**src/rtl/regfile_arb_pkg.sv**
```systemverilog
// ----------------------------------------------------------------------------
// regfile_arb_pkg
//   Shared definitions for the register-file arbiter: opcode encodings, the
//   controller state enum, and a helper that maps an accepted opcode onto the
//   first state of its execution sequence.
//
//   Contents:
//     op_e            request opcode (READ / WRITE / COPY / ILLEGAL)
//     state_e         controller states
//     RF_ADDR_W       register-file address width (R0..R15)
//     ID_W            width of a requester index
//     op_entry_state  opcode -> first state after acceptance
// ----------------------------------------------------------------------------
package regfile_arb_pkg;

  typedef enum logic [1:0] {
    OP_READ    = 2'b00,
    OP_WRITE   = 2'b01,
    OP_COPY    = 2'b10,
    OP_ILLEGAL = 2'b11
  } op_e;

  typedef enum logic [2:0] {
    ST_IDLE    = 3'd0,
    ST_WRITE   = 3'd1,
    ST_READ    = 3'd2,
    ST_COPY_RD = 3'd3,
    ST_COPY_WR = 3'd4,
    ST_RESP    = 3'd5
  } state_e;

  localparam int RF_ADDR_W = 4;
  localparam int ID_W      = 2;

  // Illegal opcodes skip the register file entirely and go straight to the
  // response state, which gives them their single-cycle latency.
  function automatic state_e op_entry_state(input logic [1:0] op);
    state_e st;
    case (op)
      OP_READ:  st = ST_READ;
      OP_WRITE: st = ST_WRITE;
      OP_COPY:  st = ST_COPY_RD;
      default:  st = ST_RESP;
    endcase
    return st;
  endfunction

endpackage

```
**src/rtl/rr_arbiter.sv**
```systemverilog
// ----------------------------------------------------------------------------
// rr_arbiter
//   Purely combinational round-robin selector. The search starts at the
//   requester after the last one granted and wraps around, so a requester
//   that keeps its request asserted is served at most once per round.
//
//   Ports:
//     req         in   NREQ   request bits
//     last_grant  in   ID_W   index of the most recently granted requester
//     grant       out  NREQ   one-hot grant (all zero when no request)
//     grant_idx   out  ID_W   index of the granted requester (0 when none)
// ----------------------------------------------------------------------------
module rr_arbiter
  import regfile_arb_pkg::*;
#(
  parameter int NREQ = 3
) (
  input  logic [NREQ-1:0] req,
  input  logic [ID_W-1:0] last_grant,
  output logic [NREQ-1:0] grant,
  output logic [ID_W-1:0] grant_idx
);

  logic [ID_W-1:0] w_cand;
  logic            w_found;

  always_comb begin
    grant     = '0;
    grant_idx = '0;
    w_found   = 1'b0;
    w_cand    = '0;
    // Visit last_grant+1, last_grant+2, ... and finally last_grant itself.
    for (int k = 1; k <= NREQ; k++) begin
      w_cand = ID_W'((int'(last_grant) + k) % NREQ);
      if (!w_found && req[w_cand]) begin
        grant[w_cand] = 1'b1;
        grant_idx     = w_cand;
        w_found       = 1'b1;
      end
    end
  end

endmodule

```
**src/rtl/regfile_arbiter.sv**
```systemverilog
// ----------------------------------------------------------------------------
// regfile_arbiter
//   Shares one external R0..R15 register file between NREQ requesters.
//   Requests are accepted one at a time (round-robin, only while idle) and
//   executed as READ, WRITE, COPY (read then write back) or rejected as
//   illegal. Every accepted request finishes with a one-cycle response pulse.
//
//   Ports:
//     clk            in   1              clock, rising edge
//     reset_n        in   1              asynchronous active-low reset
//     req_valid      in   NREQ           per-requester request valid
//     req_ready      out  NREQ           one-hot accept strobe
//     req_op         in   2*NREQ         per-requester opcode
//     req_dst        in   4*NREQ         per-requester destination register
//     req_src        in   4*NREQ         per-requester source register
//     req_wdata      in   DATA_W*NREQ    per-requester write data
//     rsp_valid      out  1              completion pulse
//     rsp_id         out  2              completing requester
//     rsp_data       out  DATA_W         read / written value, 0 for illegal
//     rsp_err        out  1              illegal opcode completion
//     busy           out  1              controller not idle
//     rf_addr_in     out  4              register-file write address
//     rf_addr_out    out  4              register-file read address
//     rf_load        out  1              register-file write enable
//     rf_enable_out  out  1              register-file read enable
//     rf_data_in     out  DATA_W         register-file write data
//     rf_data_out    in   DATA_W         register-file read data
// ----------------------------------------------------------------------------
module regfile_arbiter
  import regfile_arb_pkg::*;
#(
  parameter int NREQ   = 3,
  parameter int DATA_W = 32
) (
  input  logic                   clk,
  input  logic                   reset_n,
  input  logic [NREQ-1:0]        req_valid,
  output logic [NREQ-1:0]        req_ready,
  input  logic [2*NREQ-1:0]      req_op,
  input  logic [4*NREQ-1:0]      req_dst,
  input  logic [4*NREQ-1:0]      req_src,
  input  logic [DATA_W*NREQ-1:0] req_wdata,
  output logic                   rsp_valid,
  output logic [ID_W-1:0]        rsp_id,
  output logic [DATA_W-1:0]      rsp_data,
  output logic                   rsp_err,
  output logic                   busy,
  output logic [RF_ADDR_W-1:0]   rf_addr_in,
  output logic [RF_ADDR_W-1:0]   rf_addr_out,
  output logic                   rf_load,
  output logic                   rf_enable_out,
  output logic [DATA_W-1:0]      rf_data_in,
  input  logic [DATA_W-1:0]      rf_data_out
);

  // --------------------------------------------------------------------------
  // State and latched request
  // --------------------------------------------------------------------------
  state_e                r_state;
  state_e                w_state_next;
  logic [ID_W-1:0]       r_last_grant;
  logic [1:0]            r_op;
  logic [RF_ADDR_W-1:0]  r_dst;
  logic [RF_ADDR_W-1:0]  r_src;
  logic [DATA_W-1:0]     r_wdata;
  logic [DATA_W-1:0]     r_hold;
  logic [ID_W-1:0]       r_id;

  // --------------------------------------------------------------------------
  // Per-requester field views
  // --------------------------------------------------------------------------
  logic [1:0]            w_op_arr    [NREQ];
  logic [RF_ADDR_W-1:0]  w_dst_arr   [NREQ];
  logic [RF_ADDR_W-1:0]  w_src_arr   [NREQ];
  logic [DATA_W-1:0]     w_wdata_arr [NREQ];

  genvar gi;
  generate
    for (gi = 0; gi < NREQ; gi++) begin : g_unpack
      assign w_op_arr[gi]    = req_op[gi*2 +: 2];
      assign w_dst_arr[gi]   = req_dst[gi*RF_ADDR_W +: RF_ADDR_W];
      assign w_src_arr[gi]   = req_src[gi*RF_ADDR_W +: RF_ADDR_W];
      assign w_wdata_arr[gi] = req_wdata[gi*DATA_W +: DATA_W];
    end
  endgenerate

  // --------------------------------------------------------------------------
  // Arbitration
  // --------------------------------------------------------------------------
  logic [NREQ-1:0]       w_grant;
  logic [ID_W-1:0]       w_grant_idx;
  logic                  w_accept;
  logic [1:0]            w_sel_op;

  rr_arbiter #(
    .NREQ       (NREQ)
  ) u_rr_arbiter (
    .req        (req_valid),
    .last_grant (r_last_grant),
    .grant      (w_grant),
    .grant_idx  (w_grant_idx)
  );

  // reset_n is folded in so req_ready is also held low combinationally while
  // reset is asserted, even though the state already reads as idle.
  assign w_accept  = reset_n && (r_state == ST_IDLE) && (|w_grant);
  assign req_ready = w_accept ? w_grant : '0;
  assign w_sel_op  = w_op_arr[w_grant_idx];
  assign busy      = (r_state != ST_IDLE);

  // --------------------------------------------------------------------------
  // State register
  // --------------------------------------------------------------------------
  always_ff @(posedge clk or negedge reset_n) begin
    if (!reset_n) begin
      r_state <= ST_IDLE;
    end else begin
      r_state <= w_state_next;
    end
  end

  // --------------------------------------------------------------------------
  // Request latch, last grant and read-data hold register
  // --------------------------------------------------------------------------
  always_ff @(posedge clk or negedge reset_n) begin
    if (!reset_n) begin
      r_last_grant <= ID_W'(NREQ - 1);
      r_op         <= '0;
      r_dst        <= '0;
      r_src        <= '0;
      r_wdata      <= '0;
      r_id         <= '0;
      r_hold       <= '0;
    end else begin
      if (w_accept) begin
        r_last_grant <= w_grant_idx;
        r_id         <= w_grant_idx;
        r_op         <= w_sel_op;
        r_dst        <= w_dst_arr[w_grant_idx];
        r_src        <= w_src_arr[w_grant_idx];
        r_wdata      <= w_wdata_arr[w_grant_idx];
      end
      // The register file read is combinational, so the value is captured at
      // the end of the cycle in which the read enable is presented.
      if ((r_state == ST_READ) || (r_state == ST_COPY_RD)) begin
        r_hold <= rf_data_out;
      end
    end
  end

  // --------------------------------------------------------------------------
  // Next state and outputs
  // --------------------------------------------------------------------------
  always_comb begin
    w_state_next  = r_state;
    rf_load       = 1'b0;
    rf_enable_out = 1'b0;
    rf_addr_in    = '0;
    rf_addr_out   = '0;
    rf_data_in    = '0;
    rsp_valid     = 1'b0;
    rsp_id        = '0;
    rsp_data      = '0;
    rsp_err       = 1'b0;

    case (r_state)
      ST_IDLE: begin
        if (w_accept) begin
          w_state_next = op_entry_state(w_sel_op);
        end
      end

      ST_WRITE: begin
        rf_load      = 1'b1;
        rf_addr_in   = r_dst;
        rf_data_in   = r_wdata;
        w_state_next = ST_RESP;
      end

      ST_READ: begin
        rf_enable_out = 1'b1;
        rf_addr_out   = r_src;
        w_state_next  = ST_RESP;
      end

      ST_COPY_RD: begin
        rf_enable_out = 1'b1;
        rf_addr_out   = r_src;
        w_state_next  = ST_COPY_WR;
      end

      ST_COPY_WR: begin
        rf_load      = 1'b1;
        rf_addr_in   = r_dst;
        rf_data_in   = r_hold;
        w_state_next = ST_RESP;
      end

      ST_RESP: begin
        rsp_valid = 1'b1;
        rsp_id    = r_id;
        rsp_err   = (r_op == OP_ILLEGAL);
        // WRITE reports the value written; READ and COPY report the value
        // read (held in r_hold); illegal reports zero.
        if (r_op == OP_WRITE) begin
          rsp_data = r_wdata;
        end else if (r_op == OP_ILLEGAL) begin
          rsp_data = '0;
        end else begin
          rsp_data = r_hold;
        end
        w_state_next = ST_IDLE;
      end

      default: begin
        w_state_next = ST_IDLE;
      end
    endcase
  end

  // --------------------------------------------------------------------------
  // Structural invariants
  // --------------------------------------------------------------------------
  a_no_load_and_read : assert property (
    @(posedge clk) disable iff (!reset_n) !(rf_load && rf_enable_out));

  a_ready_onehot : assert property (
    @(posedge clk) disable iff (!reset_n) $onehot0(req_ready));

endmodule

```
**config.mk**
```make
export PLATFORM = ihp-sg13g2
export DESIGN_NAME = regfile_arbiter
export DESIGN_NICKNAME = d
export VERILOG_FILES = /design/src/rtl/regfile_arb_pkg.sv /design/src/rtl/rr_arbiter.sv /design/src/rtl/regfile_arbiter.sv
export SDC_FILE = /design/constraint.sdc
export NUM_CORES = 1
export LEC_CHECK = 0
export ABC_AREA = 1
export BUFFER_PORTS_ARGS = -buffer_cell sg13g2_buf_4
export CELL_PAD_IN_SITES_DETAIL_PLACEMENT = 1
export CELL_PAD_IN_SITES_GLOBAL_PLACEMENT = 2
export CORE_MARGIN = 20
export CORE_UTILIZATION = 30
export CTS_BUF_LIST = sg13g2_buf_4 sg13g2_buf_8
export CTS_CLUSTER_DIAMETER = 60
export DETAILED_ROUTE_END_ITERATION = 8
export GPL_ROUTABILITY_DRIVEN = 0
export GPL_TIMING_DRIVEN = 1
export PLACE_DENSITY_LB_ADDON = 0.1
export SYNTH_ARGS = -nofsm -noshare
export SYNTH_HDL_FRONTEND = slang
export SYNTH_HIERARCHICAL = 1
export SYNTH_SLANG_ARGS = --single-unit
```
**constraint.sdc**
```tcl
create_clock -name clk -period 2.1 [get_ports clk]
set_input_delay 0.105 -clock clk [delete_from_list [all_inputs] [get_ports clk]]
set_output_delay 0.105 -clock clk [all_outputs]
set_load 0.005 [all_outputs]
```
======== Word level (Yosys, flattened, before mapping) ========
Cells that the tools add are included.
storage, ports and cells
  register bits after elaboration ......... 81
  bits in latches ......................... 0
  bits in writable memories ............... 0
  memory bits (read-only) ................. 0
  bits of input ports ..................... 163
  output and inout bits ................... 82
  word-level logic and storage cells ...... 98
  memories ................................ 0
operators by class
  add/sub/neg operators ................... 3
  multipliers ............................. 0
  div/mod/pow operators ................... 3
  order comparisons ....................... 7
  eq/ne operators ......................... 10
  shift operators ......................... 0
  multiplexer cells ....................... 47
  bitwise gates (word level) .............. 3
  reduce and logical (&&, ||, !) cells .... 17
operator list
  kind                                                                   count
  32-bit two-way mux                                                     5
  32-bit by 3-bit modulo with 32-bit output, second input constant       3
  32-bit binary-select mux with 2-bit select                             1
  32-bit one-hot mux with 2 select lines                                 1
  4-bit two-way mux                                                      6
  3-bit one-hot mux with 3 select lines                                  2
  4-bit binary-select mux with 2-bit select                              2
  3-bit two-way mux                                                      5
  1-bit two-way mux                                                      12
  2-bit two-way mux                                                      6
  2-bit by 3-bit < comparator with 1-bit output, second input constant   3
  1-bit logical AND                                                      7
  2-bit by 2-bit adder with 3-bit output, second input constant          2
  1-bit binary-select mux with 2-bit select                              3
  1-bit demux with 2-bit select                                          3
  3-bit by 2-bit == test with 1-bit output, second input constant        2
  3-bit == test, second input constant                                   2
  2-bit by 1-bit >= comparator with 1-bit output, second input constant  3
  3-bit bitwise OR                                                       2
  3-bit OR reduction                                                     2
  2-bit binary-select mux with 2-bit select                              1
  2-bit by 1-bit == test with 1-bit output, second input constant        2
  2-bit == test, second input constant                                   2
  2-bit OR reduction                                                     2
  other kinds (10)                                                       11

======== Depth between registers and ports, before layout ========
Gate-level depths: netlist of the first run.
  depth in word-level cells ............... 19
  gate-level depth with buffers ........... 20
  depth with buffers taken out ............ 17

======== Modules after synthesis ========
The synthesis of the first run kept the hierarchy.
modules (own cells, without submodules)
  module           instances  cells an instance  area each (um^2)  sequential area each (um^2)
  regfile_arbiter  1          644                8,980.1           3,919.1
  rr_arbiter       1          41                 366.5             0.0

======== Worst setup path after synthesis of the first run ========
No wires, ideal clock.
  path type ............................... register -> register
  start ................................... register r_last_grant[1]
  end ..................................... register r_dst[0]
  library setup time ...................... 126 ps
  arrival time ............................ 1,353 ps
  data required time ...................... 1,974 ps
  path slack .............................. 620 ps
  cell stages (with the launch flop) ...... 19
  path buffers ............................ 4
  period minus slack after synthesis ...... 1,480 ps
  path through ............................ dfrbpq_1 inv_1 buf_8 xor2_1 nor2b_2 nor2_2 nand2_2 nor2b_1 nor2b_1 nand2_1 buf_1 inv_1 nor2_1 buf_2 buf_2 nand2_1 o21ai_1 nand2_1 o21ai_1
on the way
  elaborated cells on any way between the ends .. 47
  classes of those cells .................. add/sub (3); div (3); order compare (6); mux (23); bitwise (3); reduce/logical (9)
RTL lines
  what                                                                                         RTL line                            source
  start, declared                                                                              regfile_arbiter.sv:61               logic [ID_W-1:0] r_last_grant;
  start signal, assigned                                                                       regfile_arbiter.sv:127              r_last_grant <= ID_W'(NREQ - 1);
  start signal, assigned                                                                       regfile_arbiter.sv:136              r_last_grant <= w_grant_idx;
  2-bit by 1-bit adder with 3-bit output                                                       rr_arbiter.sv:34                    w_cand = ID_W'((int'(last_grant) + k) % NREQ);
  32-bit by 3-bit modulo with 32-bit output                                                    rr_arbiter.sv:34
  2-bit by 3-bit < comparator with 1-bit output (not written as such) (tied with other cells)  rr_arbiter.sv:36                    grant[w_cand] = 1'b1;
  1-bit logical AND (not written as such) or 1-bit two-way mux (tied branches)                 rr_arbiter.sv:36, rr_arbiter.sv:35
  1-bit two-way mux, on equally long branches                                                  rr_arbiter.sv:36, rr_arbiter.sv:35
  1-bit demux with 2-bit select or 1-bit logical NOT (tied branches)                           rr_arbiter.sv:36, rr_arbiter.sv:35
  3-bit two-way mux or 1-bit logical AND (tied branches)                                       rr_arbiter.sv:35                    if (!w_found && req[w_cand]) begin
  3-bit bitwise OR (no line) or 1-bit two-way mux (tied branches)                              -
  3-bit two-way mux or 1-bit logical NOT (tied branches)                                       rr_arbiter.sv:35
  3-bit bitwise OR (no line) or 1-bit logical AND (tied branches)                              -
  3-bit two-way mux (*)                                                                        rr_arbiter.sv:35
  net w_grant[2]                                                                               regfile_arbiter.sv:90               logic [NREQ-1:0] w_grant;
  3-bit OR reduction (*)                                                                       regfile_arbiter.sv:106              assign w_accept = reset_n && (r_state == ST_IDLE) && (|w_grant);
  1-bit logical AND (*)                                                                        regfile_arbiter.sv:106
  end signal, assigned                                                                         regfile_arbiter.sv:139              r_dst <= w_dst_arr[w_grant_idx];
  end, declared                                                                                regfile_arbiter.sv:63               logic [RF_ADDR_W-1:0] r_dst;
Mark *: on every way through the listed nets, which the timed path passes. The rest lies on a longest branch. The select of a mux whose other input is x is not followed.
A chain may end at the register's enable or synchronous reset.

======== Worst setup path in the final report of the first run ========
  start ................................... register r_last_grant[1]
  end ..................................... register r_wdata[29]
on the way
  elaborated cells on any way between the ends .. 47
  classes of those cells .................. add/sub (3); div (3); order compare (6); mux (23); bitwise (3); reduce/logical (9)
RTL lines
  what                                                                                         RTL line                            source
  2-bit by 1-bit adder with 3-bit output                                                       rr_arbiter.sv:34
  32-bit by 3-bit modulo with 32-bit output                                                    rr_arbiter.sv:34
  2-bit by 3-bit < comparator with 1-bit output (not written as such) (tied with other cells)  rr_arbiter.sv:36
  1-bit logical AND (not written as such) or 1-bit two-way mux (tied branches)                 rr_arbiter.sv:36, rr_arbiter.sv:35
  1-bit two-way mux, on equally long branches                                                  rr_arbiter.sv:36, rr_arbiter.sv:35
  1-bit demux with 2-bit select or 1-bit logical NOT (tied branches)                           rr_arbiter.sv:36, rr_arbiter.sv:35
  3-bit two-way mux or 1-bit logical AND (tied branches)                                       rr_arbiter.sv:35
  3-bit bitwise OR (no line) or 1-bit two-way mux (tied branches)                              -
  3-bit two-way mux or 1-bit logical NOT (tied branches)                                       rr_arbiter.sv:35
  3-bit bitwise OR (no line) or 1-bit logical AND (tied branches)                              -
  3-bit two-way mux (*)                                                                        rr_arbiter.sv:35
  net w_grant[1]                                                                               regfile_arbiter.sv:90
  3-bit OR reduction (*)                                                                       regfile_arbiter.sv:106
  1-bit logical AND (*)                                                                        regfile_arbiter.sv:106
  end signal, assigned                                                                         regfile_arbiter.sv:141              r_wdata <= w_wdata_arr[w_grant_idx];
  end, declared                                                                                regfile_arbiter.sv:65               logic [DATA_W-1:0] r_wdata;
Marks and branches as above.

==> flow_summary.html, run 1 <==
<table>
<tr><th>Metric</th><th>Value</th></tr>
<tr><th colspan="2">Outcome</th></tr>
<tr><td>Run status</td><td>complete, but fails checks</td></tr>
<tr><td>Violations in the final reports</td><td>fanout limit</td></tr>
<tr><th colspan="2">Cells and area</th></tr>
<tr><td>Area growth from synthesis to layout</td><td>44.7%</td></tr>
<tr><td>Most frequent standard cell in the layout excluding fill and tap cells</td><td>sg13g2_buf_4</td></tr>
<tr><td>Final standard cell count with taps included and fillers excluded</td><td>989</td></tr>
<tr><td>Fin util</td><td>0.452</td></tr>
<tr><td>Antenna Diode Count</td><td>0</td></tr>
<tr><td>Fraction of layout instances using a drive strength above 1</td><td>0.298</td></tr>
<tr><td>Highest-count cells in the layout ignoring fill and taps</td><td>246 x sg13g2_buf_4, 155 x sg13g2_o21ai_1, 102 x sg13g2_nand2_1</td></tr>
<tr><td>Total number of nets in the final design</td><td>1154</td></tr>
<tr><th colspan="2">Critical path</th></tr>
<tr><td>Reg-to-reg setup timing slack</td><td>around 0.23 ns</td></tr>
<tr><td>Reg2reg start</td><td>r_last_grant[1]</td></tr>
<tr><td>Critical path startpoint category</td><td>flip-flop</td></tr>
<tr><td>Worst reg2reg endpoint</td><td>r_wdata[29]</td></tr>
<tr><td>Setup CP Type</td><td>reg2reg</td></tr>
<tr><td>Length in cells of the worst reg-to-reg path</td><td>16</td></tr>
<tr><td>Data arrival time of the critical path</td><td>1.97 ns</td></tr>
<tr><td>Endpoint class of the critical path</td><td>flip-flop</td></tr>
<tr><td>Endpoint required time on the critical path</td><td>2.20 ns</td></tr>
<tr><td>CP Max Fanout</td><td>8</td></tr>
<tr><th colspan="2">Synthesis</th></tr>
<tr><td>Number of warnings reported in the yosys synthesis log</td><td>4</td></tr>
<tr><td>Avg Inst Size Synth</td><td>~14 µm²</td></tr>
<tr><td>Syn Inst Count</td><td>685</td></tr>
<tr><td>Mapped Nets</td><td>848</td></tr>
<tr><td>Mapped cell area</td><td>9350 µm²</td></tr>
<tr><td>Area share of the largest cell type after synthesis</td><td>0.419</td></tr>
<tr><td>Number of flip-flops and latches in the synthesized netlist</td><td>80</td></tr>
<tr><td>Distinct cell type count of the synthesized netlist</td><td>25</td></tr>
<tr><td>Sequential area share after synthesis</td><td>0.419</td></tr>
<tr><td>Top cell type by total area after synthesis</td><td>sg13g2_dfrbpq_1</td></tr>
<tr><td>Cell types with the largest area share after synthesis</td><td>sg13g2_dfrbpq_1 42%, sg13g2_o21ai_1 15%, sg13g2_nand2_1 8.0%, sg13g2_nor2_1 7.4%, sg13g2_mux2_1 6.4%</td></tr>
<tr><th colspan="2">CTS</th></tr>
<tr><td>Count of clock tree sinks</td><td>80</td></tr>
<tr><td>Clock tree buffer depth</td><td>2</td></tr>
<tr><td>CTS H-tree lvls</td><td>4</td></tr>
<tr><td>Clock latency at the later pin of the worst-skew pair</td><td>between 0.2 and 0.25 ns</td></tr>
<tr><td>Clock Tree Root</td><td>sg13g2_buf_8</td></tr>
<tr><td>CTS tree</td><td>built</td></tr>
<tr><td>Cts hold-fix bufs</td><td>0</td></tr>
<tr><td>Clock slew at reported path FFs</td><td>0.03 ns</td></tr>
<tr><td>TritonCTS Buffers</td><td>17</td></tr>
<tr><th colspan="2">Power</th></tr>
<tr><td>Switching power as a share of total power</td><td>0.370</td></tr>
<tr><td>Total Power</td><td>9.07 mW</td></tr>
<tr><td>Sw Pwr</td><td>3.36 mW</td></tr>
<tr><td>Cell Int Power</td><td>5.71 mW</td></tr>
<tr><td>Fraction of power consumed by combinational cells</td><td>0.516</td></tr>
<tr><td>Seq pwr share</td><td>0.375</td></tr>
<tr><td>Leak Pwr</td><td>between 1000 and 1500 nW</td></tr>
<tr><td>IR Drop Worst-Case VDD</td><td>0.00671 V</td></tr>
<tr><td>Ratio of total power to cell area</td><td>671 nW/µm²</td></tr>
<tr><td>Part of the power in the clock network</td><td>0.109</td></tr>
<tr><th colspan="2">STA</th></tr>
<tr><td>FMAX</td><td>around 0.53 GHz</td></tr>
<tr><td>Fin crit share</td><td>0.891</td></tr>
<tr><td>Worst slew margin relative to its limit</td><td>0.832</td></tr>
<tr><td>Setup-failing EPs final</td><td>0</td></tr>
<tr><td>Setup repair after global routing missed its margin</td><td>no</td></tr>
<tr><td>Crit path time final</td><td>1.87 ns</td></tr>
<tr><td>Actual slew at the worst max-slew pin</td><td>0.422 ns</td></tr>
<tr><td>Post-route worst hold slack</td><td>between 0.06 and 0.07 ns</td></tr>
<tr><td>TNS Setup</td><td>0 ns</td></tr>
<tr><td>Count of endpoints failing hold in the final timing report</td><td>0</td></tr>
<tr><td>Post-Route Skew</td><td>between 0.004 and 0.005 ns</td></tr>
<tr><td>Final slew viol count</td><td>0</td></tr>
<tr><td>Number of max-fanout violations in the final report</td><td>1</td></tr>
<tr><th colspan="2">Placed design</th></tr>
<tr><td>Port buffer count</td><td>about 240</td></tr>
<tr><td>HPWL after DPL</td><td>roughly 28000 µm</td></tr>
<tr><td>Count of placed standard cells including taps</td><td>970</td></tr>
<tr><th colspan="2">Drt</th></tr>
<tr><td>Detail-routed via count per cell</td><td>5.78</td></tr>
<tr><td>Routed wire length on Metal3</td><td>approximately 15000 µm</td></tr>
<tr><td>Routed wire length</td><td>about 33000 µm</td></tr>
<tr><td>DRC marker count from the first detailed-route iteration</td><td>~230</td></tr>
<tr><td>Total via count in the routed design</td><td>5717</td></tr>
<tr><td>Remaining DRCs</td><td>0</td></tr>
<tr><td>ANT nets after route</td><td>0</td></tr>
<tr><td>Top layer used by detailed routing</td><td>Metal4</td></tr>
<tr><td>DRT Metal2 WL</td><td>17400 µm</td></tr>
<tr><td>Total length of routed Metal4 wires</td><td>650 µm</td></tr>
<tr><td>Router iterations before antenna repair</td><td>4</td></tr>
<tr><td>Routed length per instance</td><td>between 30 and 40 µm</td></tr>
<tr><th colspan="2">Global routing</th></tr>
<tr><td>Number of antenna violations at the first check in global routing</td><td>0</td></tr>
<tr><td>Number of global-route vias before repair</td><td>6250</td></tr>
<tr><td>First-pass GRT wire length</td><td>48200 µm</td></tr>
<tr><td>Global route overflow</td><td>0</td></tr>
<tr><td>Global Route Usage Sum</td><td>0.0921</td></tr>
<tr><td>Maximum number of pins on one net before global-route repair</td><td>17</td></tr>
<tr><th colspan="2">Die</th></tr>
<tr><td>Core area</td><td>about 30000 µm²</td></tr>
<tr><td>Top-Level Pins</td><td>245</td></tr>
<tr><td>Height of the die</td><td>217 µm</td></tr>
<tr><td>Total die area</td><td>46900 µm²</td></tr>
<tr><td>Initial standard-cell utilization of the core</td><td>0.312</td></tr>
<tr><td>Number of cell rows</td><td>45</td></tr>
<tr><td>Count of inserted tapcells</td><td>0</td></tr>
<tr><td>Horizontal die dimension</td><td>217 µm</td></tr>
<tr><th colspan="2">Min path</th></tr>
<tr><td>Worst hold path type</td><td>in2reg</td></tr>
<tr><td>Hold worst-path end</td><td>r_hold[3]</td></tr>
<tr><td>Worst Hold Path Cells</td><td>2</td></tr>
<tr><td>Source of the worst hold timing path</td><td>rf_data_out[3]</td></tr>
<tr><th colspan="2">Run</th></tr>
<tr><td>Maxcap violations</td><td>0</td></tr>
</table>
[state kept, by name, summed over array words and instances (netlist names)]
register / count
r_id: 1
r_src: 4
r_last_grant: 2
r_op: 2
r_wdata: 32
r_hold: 32
r_dst: 4
r_state: 3
[layout make-up]
cell class / count / area [µm²]
Timing Repair Buffer: 342 / 4370
Fill cell: 2172 / 16400
Inverter: 58 / 337
Clock buffer: 17 / 401
Multi-Input combinational cell: 492 / 4500
Sequential cell: 80 / 3920
[worst max-delay path, cell delays in order, from the launching register on]
cell             delay (ns)
sg13g2_dfrbpq_1        0.19
sg13g2_inv_2           0.08
sg13g2_xor2_1          0.13
sg13g2_nor2_1          0.10
sg13g2_nor2_1          0.06
sg13g2_nor2_1          0.11
sg13g2_nand3_1         0.11
sg13g2_nand2_2         0.11
sg13g2_inv_1           0.06
sg13g2_a21oi_1         0.12
sg13g2_nand2_2         0.09
sg13g2_buf_1           0.14
sg13g2_inv_8           0.05
sg13g2_buf_8           0.09
sg13g2_buf_1           0.14
sg13g2_nand2_1         0.11
sg13g2_o21ai_1         0.05
[repair_timing]
| item | in CTS | in global routing |
|---|---|---|
| endpoints found under the setup margin | 1 | 35 |
| gates resized for setup | 1 | 11 |
| pin swaps | 0 | 1 |
| setup buffers | 0 | 2 |
[power groups by stage]
stage	Combinational, mW	Clock (mW)	Sequential [mW]
2_1_floorplan	2.75	0	3.32
3_5_place_dp	4.69	0	3.41
3_3_place_gp	4.56	0	3.39
6_report	4.68	0.989	3.40
5_1_grt	5.21	1.07	3.46
4_1_cts	4.72	1.01	3.40
[Yosys cell counts]
master and count:
sg13g2_o21ai_1 155, sg13g2_nand2_1 103, sg13g2_nor2_1 95, sg13g2_dfrbpq_1 80, sg13g2_inv_1 55, sg13g2_nand3_1 39, sg13g2_mux2_1 33, sg13g2_a22oi_1 32
sg13g2_buf_1 26, sg13g2_buf_2 17, sg13g2_nor2b_1 17, sg13g2_buf_8 9, sg13g2_nand2_2 5, sg13g2_a21oi_1 3, sg13g2_buf_4 3, sg13g2_nor2_2 3
sg13g2_nand2b_1 2, sg13g2_and3_1 1, sg13g2_inv_2 1, sg13g2_inv_4 1, sg13g2_inv_8 1, sg13g2_nor2b_2 1, sg13g2_nor3_1 1, sg13g2_xnor2_1 1
sg13g2_xor2_1 1
[worst max path at each step]
stage                    startpoint            to  slack (ns)
global placement    r_last_grant[1]   r_wdata[21]        0.20
global route        r_last_grant[0]   r_wdata[29]        0.03
floorplan           r_last_grant[1]      r_dst[0]        0.62
detailed placement  r_last_grant[1]   r_wdata[19]        0.05
CTS                 r_last_grant[1]  req_ready[2]        0.02
finish              r_last_grant[1]   r_wdata[29]        0.23
[metal layers]
layer,vias to the layer above,GRT usage
Metal1,2952,-
Metal4,0,0.00224
Metal2,2648,0.227
Metal3,117,0.148
Metal5,-,0
[logic make-up after synthesis]
kind of cell,synth area share
buffers and inverters,0.100
multiplexers,0.0641
AND/OR/NAND/NOR,0.223
AO/OA/AOI/OAI,0.191
XOR/XNOR,0.00311
flip-flops,0.419
[stage by stage]
stage | setup WS [ns] | instance area [µm²]
detailed placement | 0.0541 | 13100
global placement | 0.200 | 13100
floorplan | 0.620 | 9350
CTS | 0.0225 | 13500
finish | 0.229 | 13500
global route | 0.0336 | 13500
(Power assumes the default switching activity.)
==> run 2, diff against run 1 <==
--- a/config.mk
+++ b/config.mk
@@ -12,7 +12,7 @@
 export CORE_MARGIN = 20
 export CORE_UTILIZATION = 30
 export CTS_BUF_LIST = sg13g2_buf_4 sg13g2_buf_8
-export CTS_CLUSTER_DIAMETER = 60
+export CTS_CLUSTER_DIAMETER = 40
 export DETAILED_ROUTE_END_ITERATION = 8
 export GPL_ROUTABILITY_DRIVEN = 0
 export GPL_TIMING_DRIVEN = 1
==> constraint.sdc (replaced) <==
create_clock -name clk -period 2.1 [get_ports clk]
set_input_delay 0.42 -clock clk [delete_from_list [all_inputs] [get_ports clk]]
set_output_delay 0.42 -clock clk [all_outputs]
set_load 0.005 [all_outputs]
==> flow_summary.html, run 2 (same netlist as run 1, synthesis figures left out) <==
<table>
<tr><th>Metric</th><th>Value</th></tr>
<tr><th colspan="2">Outcome</th></tr>
<tr><td>Run status</td><td>complete, but fails checks (unchanged)</td></tr>
<tr><td>Violations in the final reports</td><td>fanout limit (unchanged)</td></tr>
<tr><th colspan="2">Cells and area</th></tr>
<tr><td>Most frequent standard cell in the layout excluding fill and tap cells</td><td>sg13g2_buf_4 (unchanged)</td></tr>
<tr><td>Final standard cell count with taps included and fillers excluded</td><td>992 (was 989)</td></tr>
<tr><td>Antenna Diode Count</td><td>0 (unchanged)</td></tr>
<tr><td>Registers with the highest flip-flop counts</td><td>r_hold x32, r_wdata x32 (unchanged)</td></tr>
<tr><td>Area growth from synthesis to layout</td><td>45.2% (was 44.7%)</td></tr>
<tr><td>Total number of nets in the final design</td><td>1157 (was 1154)</td></tr>
<tr><td>Fraction of layout instances using a drive strength above 1</td><td>0.304 (was 0.298)</td></tr>
<tr><td>Highest-count cells in the layout ignoring fill and taps</td><td>246 x sg13g2_buf_4, 155 x sg13g2_o21ai_1, 102 x sg13g2_nand2_1 (unchanged)</td></tr>
<tr><th colspan="2">Critical path</th></tr>
<tr><td>Capture point of the critical path</td><td>req_ready[1] (was r_wdata[29])</td></tr>
<tr><td>Setup crit start</td><td>r_last_grant[1] (unchanged)</td></tr>
<tr><td>Worst reg2reg endpoint</td><td>r_wdata[31] (was r_wdata[29])</td></tr>
<tr><td>Max stage delay on crit path</td><td>0.21 ns (was 0.19 ns)</td></tr>
<tr><td>CP Max Fanout</td><td>8 (unchanged)</td></tr>
<tr><td>Cell with the largest stage delay on the worst path</td><td>sg13g2_dfrbpq_1 (unchanged)</td></tr>
<tr><td>Largest delay contributor family on the critical path</td><td>simple AND/OR/NAND/NOR gates (unchanged)</td></tr>
<tr><td>Length in cells of the worst reg-to-reg path</td><td>14 (was 16)</td></tr>
<tr><td>Reg-to-reg setup timing slack</td><td>0.25 ns (was 0.23 ns)</td></tr>
<tr><td>Data arrival time of the critical path</td><td>1.55 ns (was 1.97 ns)</td></tr>
<tr><td>Reg2reg start</td><td>r_last_grant[1] (unchanged)</td></tr>
<tr><td>Worst Path Buf+Inv</td><td>2 (was 6)</td></tr>
<tr><td>Endpoint class of the critical path</td><td>output pin (was flip-flop)</td></tr>
<tr><td>Cell-by-cell listing of the critical path</td><td>inv_4, xnor2_1, nand2_1, nand2_2, nor2_1, nand3_1, nand2_2, nor2_1, a21oi_2, nand2_2, nor2_1, buf_4 (was inv_2, xor2_1, nor2_1, nor2_1, nor2_1, nand3_1, nand2_2, inv_1, a21oi_1, nand2_2, buf_1, inv_8, buf_8, buf_1, nand2_1, o21ai_1)</td></tr>
<tr><td>Critical path startpoint category</td><td>flip-flop (unchanged)</td></tr>
<tr><td>Depth of the critical timing path with buffers and inverters included</td><td>12 (was 16)</td></tr>
<tr><td>Endpoint required time on the critical path</td><td>1.68 ns (was 2.20 ns)</td></tr>
<tr><td>Setup CP Type</td><td>reg2out (was reg2reg)</td></tr>
<tr><th colspan="2">Die</th></tr>
<tr><td>Count of inserted tapcells</td><td>0 (unchanged)</td></tr>
<tr><td>Horizontal die dimension</td><td>217 µm (unchanged)</td></tr>
<tr><td>Initial standard-cell utilization of the core</td><td>0.312 (unchanged)</td></tr>
<tr><td>Number of cell rows</td><td>45 (unchanged)</td></tr>
<tr><td>Height of the die</td><td>217 µm (unchanged)</td></tr>
<tr><td>Core area</td><td>30000 µm² (unchanged)</td></tr>
<tr><td>Total die area</td><td>46900 µm² (unchanged)</td></tr>
<tr><td>Top-Level Pins</td><td>245 (unchanged)</td></tr>
<tr><th colspan="2">Drt</th></tr>
<tr><td>Remaining DRCs</td><td>0 (unchanged)</td></tr>
<tr><td>Routed length per instance</td><td>32.7 µm (was 33.1 µm)</td></tr>
<tr><td>ANT nets after route</td><td>0 (unchanged)</td></tr>
<tr><td>DRC marker count from the first detailed-route iteration</td><td>267 (was 231)</td></tr>
<tr><td>Total via count in the routed design</td><td>5679 (was 5717)</td></tr>
<tr><td>Routed wire length</td><td>32500 µm (was 32700 µm)</td></tr>
<tr><td>Detail-routed via count per cell</td><td>5.72 (was 5.78)</td></tr>
<tr><td>Router iterations before antenna repair</td><td>4 (unchanged)</td></tr>
<tr><th colspan="2">Power</th></tr>
<tr><td>Leak Pwr</td><td>1030 nW (about the same)</td></tr>
<tr><td>IR Drop Worst-Case VDD</td><td>0.00942 V (was 0.00671 V)</td></tr>
<tr><td>Ratio of total power to cell area</td><td>671 nW/µm² (about the same)</td></tr>
<tr><th colspan="2">STA</th></tr>
<tr><td>Worst slew margin relative to its limit</td><td>0.829 (was 0.832)</td></tr>
<tr><td>Count of endpoints failing hold in the final timing report</td><td>0 (unchanged)</td></tr>
<tr><td>Number of max-fanout violations in the final report</td><td>1 (unchanged)</td></tr>
<tr><td>Final slew viol count</td><td>0 (unchanged)</td></tr>
<tr><td>TNS Setup</td><td>0 ns (unchanged)</td></tr>
<tr><td>Post-Route Skew</td><td>0.00327 ns (was 0.00480 ns)</td></tr>
<tr><td>Setup-failing EPs final</td><td>0 (unchanged)</td></tr>
<tr><td>FMAX</td><td>0.509 GHz (was 0.535 GHz)</td></tr>
<tr><td>Post-layout worst setup margin</td><td>0.135 ns (was 0.229 ns)</td></tr>
<tr><td>Post-route worst hold slack</td><td>0.302 ns (was 0.0657 ns)</td></tr>
<tr><td>Actual slew at the worst max-slew pin</td><td>0.428 ns (was 0.422 ns)</td></tr>
<tr><td>Crit path time final</td><td>1.97 ns (was 1.87 ns)</td></tr>
<tr><td>Setup repair after global routing missed its margin</td><td>no (unchanged)</td></tr>
<tr><td>Fin crit share</td><td>0.936 (was 0.891)</td></tr>
<tr><th colspan="2">Global routing</th></tr>
<tr><td>Busiest layer in global routing</td><td>Metal2 (unchanged)</td></tr>
<tr><td>First-pass GRT wire length</td><td>47900 µm (was 48200 µm)</td></tr>
<tr><td>Global-route track usage on Metal4</td><td>0.00224 (unchanged)</td></tr>
<tr><td>Number of antenna violations at the first check in global routing</td><td>0 (unchanged)</td></tr>
<tr><td>Metal2 Use GR</td><td>0.222 (was 0.227)</td></tr>
<tr><td>Global route overflow</td><td>0 (unchanged)</td></tr>
<tr><td>Global Route Usage Sum</td><td>0.0912 (was 0.0921)</td></tr>
<tr><td>Number of global-route vias before repair</td><td>6340 (was 6250)</td></tr>
<tr><td>Routing usage on Metal3</td><td>0.149 (was 0.148)</td></tr>
<tr><td>Maximum number of pins on one net before global-route repair</td><td>17 (unchanged)</td></tr>
<tr><th colspan="2">CTS</th></tr>
<tr><td>CTS H-tree lvls</td><td>4 (unchanged)</td></tr>
<tr><td>Cts hold-fix bufs</td><td>0 (unchanged)</td></tr>
<tr><td>Count of clock tree sinks</td><td>80 (unchanged)</td></tr>
<tr><td>Clock tree buffer depth</td><td>2 (unchanged)</td></tr>
<tr><td>Clock latency at the later pin of the worst-skew pair</td><td>0.23 ns (about the same)</td></tr>
<tr><td>CTS tree</td><td>built (unchanged)</td></tr>
<tr><td>Clock slew at reported path FFs</td><td>0.03 ns (about the same)</td></tr>
<tr><td>TritonCTS Buffers</td><td>17 (unchanged)</td></tr>
<tr><td>Clock Tree Root</td><td>sg13g2_buf_8 (unchanged)</td></tr>
<tr><th colspan="2">Placed design</th></tr>
<tr><td>Count of placed standard cells including taps</td><td>972 (was 970)</td></tr>
<tr><td>Placement-stage worst setup slack</td><td>0.0364 ns (was 0.0541 ns)</td></tr>
<tr><td>Port buffer count</td><td>244 (unchanged)</td></tr>
<tr><td>HPWL after DPL</td><td>27500 µm (was 27900 µm)</td></tr>
<tr><th colspan="2">Run</th></tr>
<tr><td>Maxcap violations</td><td>0 (unchanged)</td></tr>
<tr><th colspan="2">Min path</th></tr>
<tr><td>Worst hold path type</td><td>reg2reg (was in2reg)</td></tr>
</table>
run 2: cell types whose count changed in the layout (fill, tap and decap cells not counted):
cell            delta
sg13g2_buf_2       +7
sg13g2_buf_1       -4
sg13g2_a21oi_1     -1
sg13g2_a21oi_2     +1
sg13g2_inv_2       -1
sg13g2_inv_4       +1
sg13g2_nor2_1      +1
sg13g2_nor2_2      -1
run 2: worst min-delay path by stage:
stage	endpoint	from	slack (ns)	cells past startpoint
6_report	r_dst[1]	r_dst[1]	0.30	2
5_1_grt	r_src[0]	r_src[0]	0.32	2
4_1_cts	r_id[1]	r_id[1]	0.30	2
3_5_place_dp	r_id[1]	r_id[1]	0.29	2
3_3_place_gp	r_id[1]	r_id[1]	0.29	2
2_1_floorplan	r_id[1]	r_id[1]	0.27	2
run 2: area by class of cell:
| class | count | area (µm²) |
|---|---|---|
| Clock buffer | 17 | 401 |
| Fill cell | 2180 | 16400 |
| Inverter | 58 | 341 |
| Multi-Input combinational cell | 492 | 4500 |
| Sequential cell | 80 | 3920 |
| Timing Repair Buffer | 345 | 4400 |
run 2: per-layer routing:
metal / wire (µm) / part of all wire
Metal4: 449 / 0.014
Metal5: 0 / 0
Metal3: 14700 / 0.45
Metal2: 17400 / 0.53
run 2: what timing repair did:
action	4_1_cts	5_1_grt
setup buffers	2	1
setup endpoints to repair	3	10
resized for setup	1	5
pin swaps	1	1
run 2: worst min-delay path, cell delays in order (launching register included):
cell and delay, ns:
sg13g2_dfrbpq_1 0.17, sg13g2_inv_1 0.04, sg13g2_o21ai_1 0.06
run 2: report_power, final:
group / switching, mW / internal (mW) / total [mW]
combinational: 2.69 / 2.04 / 4.73
sequential: 0.288 / 3.11 / 3.40
clock: 0.393 / 0.588 / 0.982
run 2: per-stage QoR:
| stage | cell area, µm² | utilization | power [mW] |
|---|---|---|---|
| after global placement | 13100 | 0.438 | 8.05 |
| after floorplan | 9350 | - | 6.06 |
| after CTS | 13500 | 0.452 | 9.20 |
| after global routing | 13600 | 0.453 | 9.79 |
| final | 13600 | 0.453 | 9.11 |
| after detailed placement | 13100 | 0.438 | 8.18 |
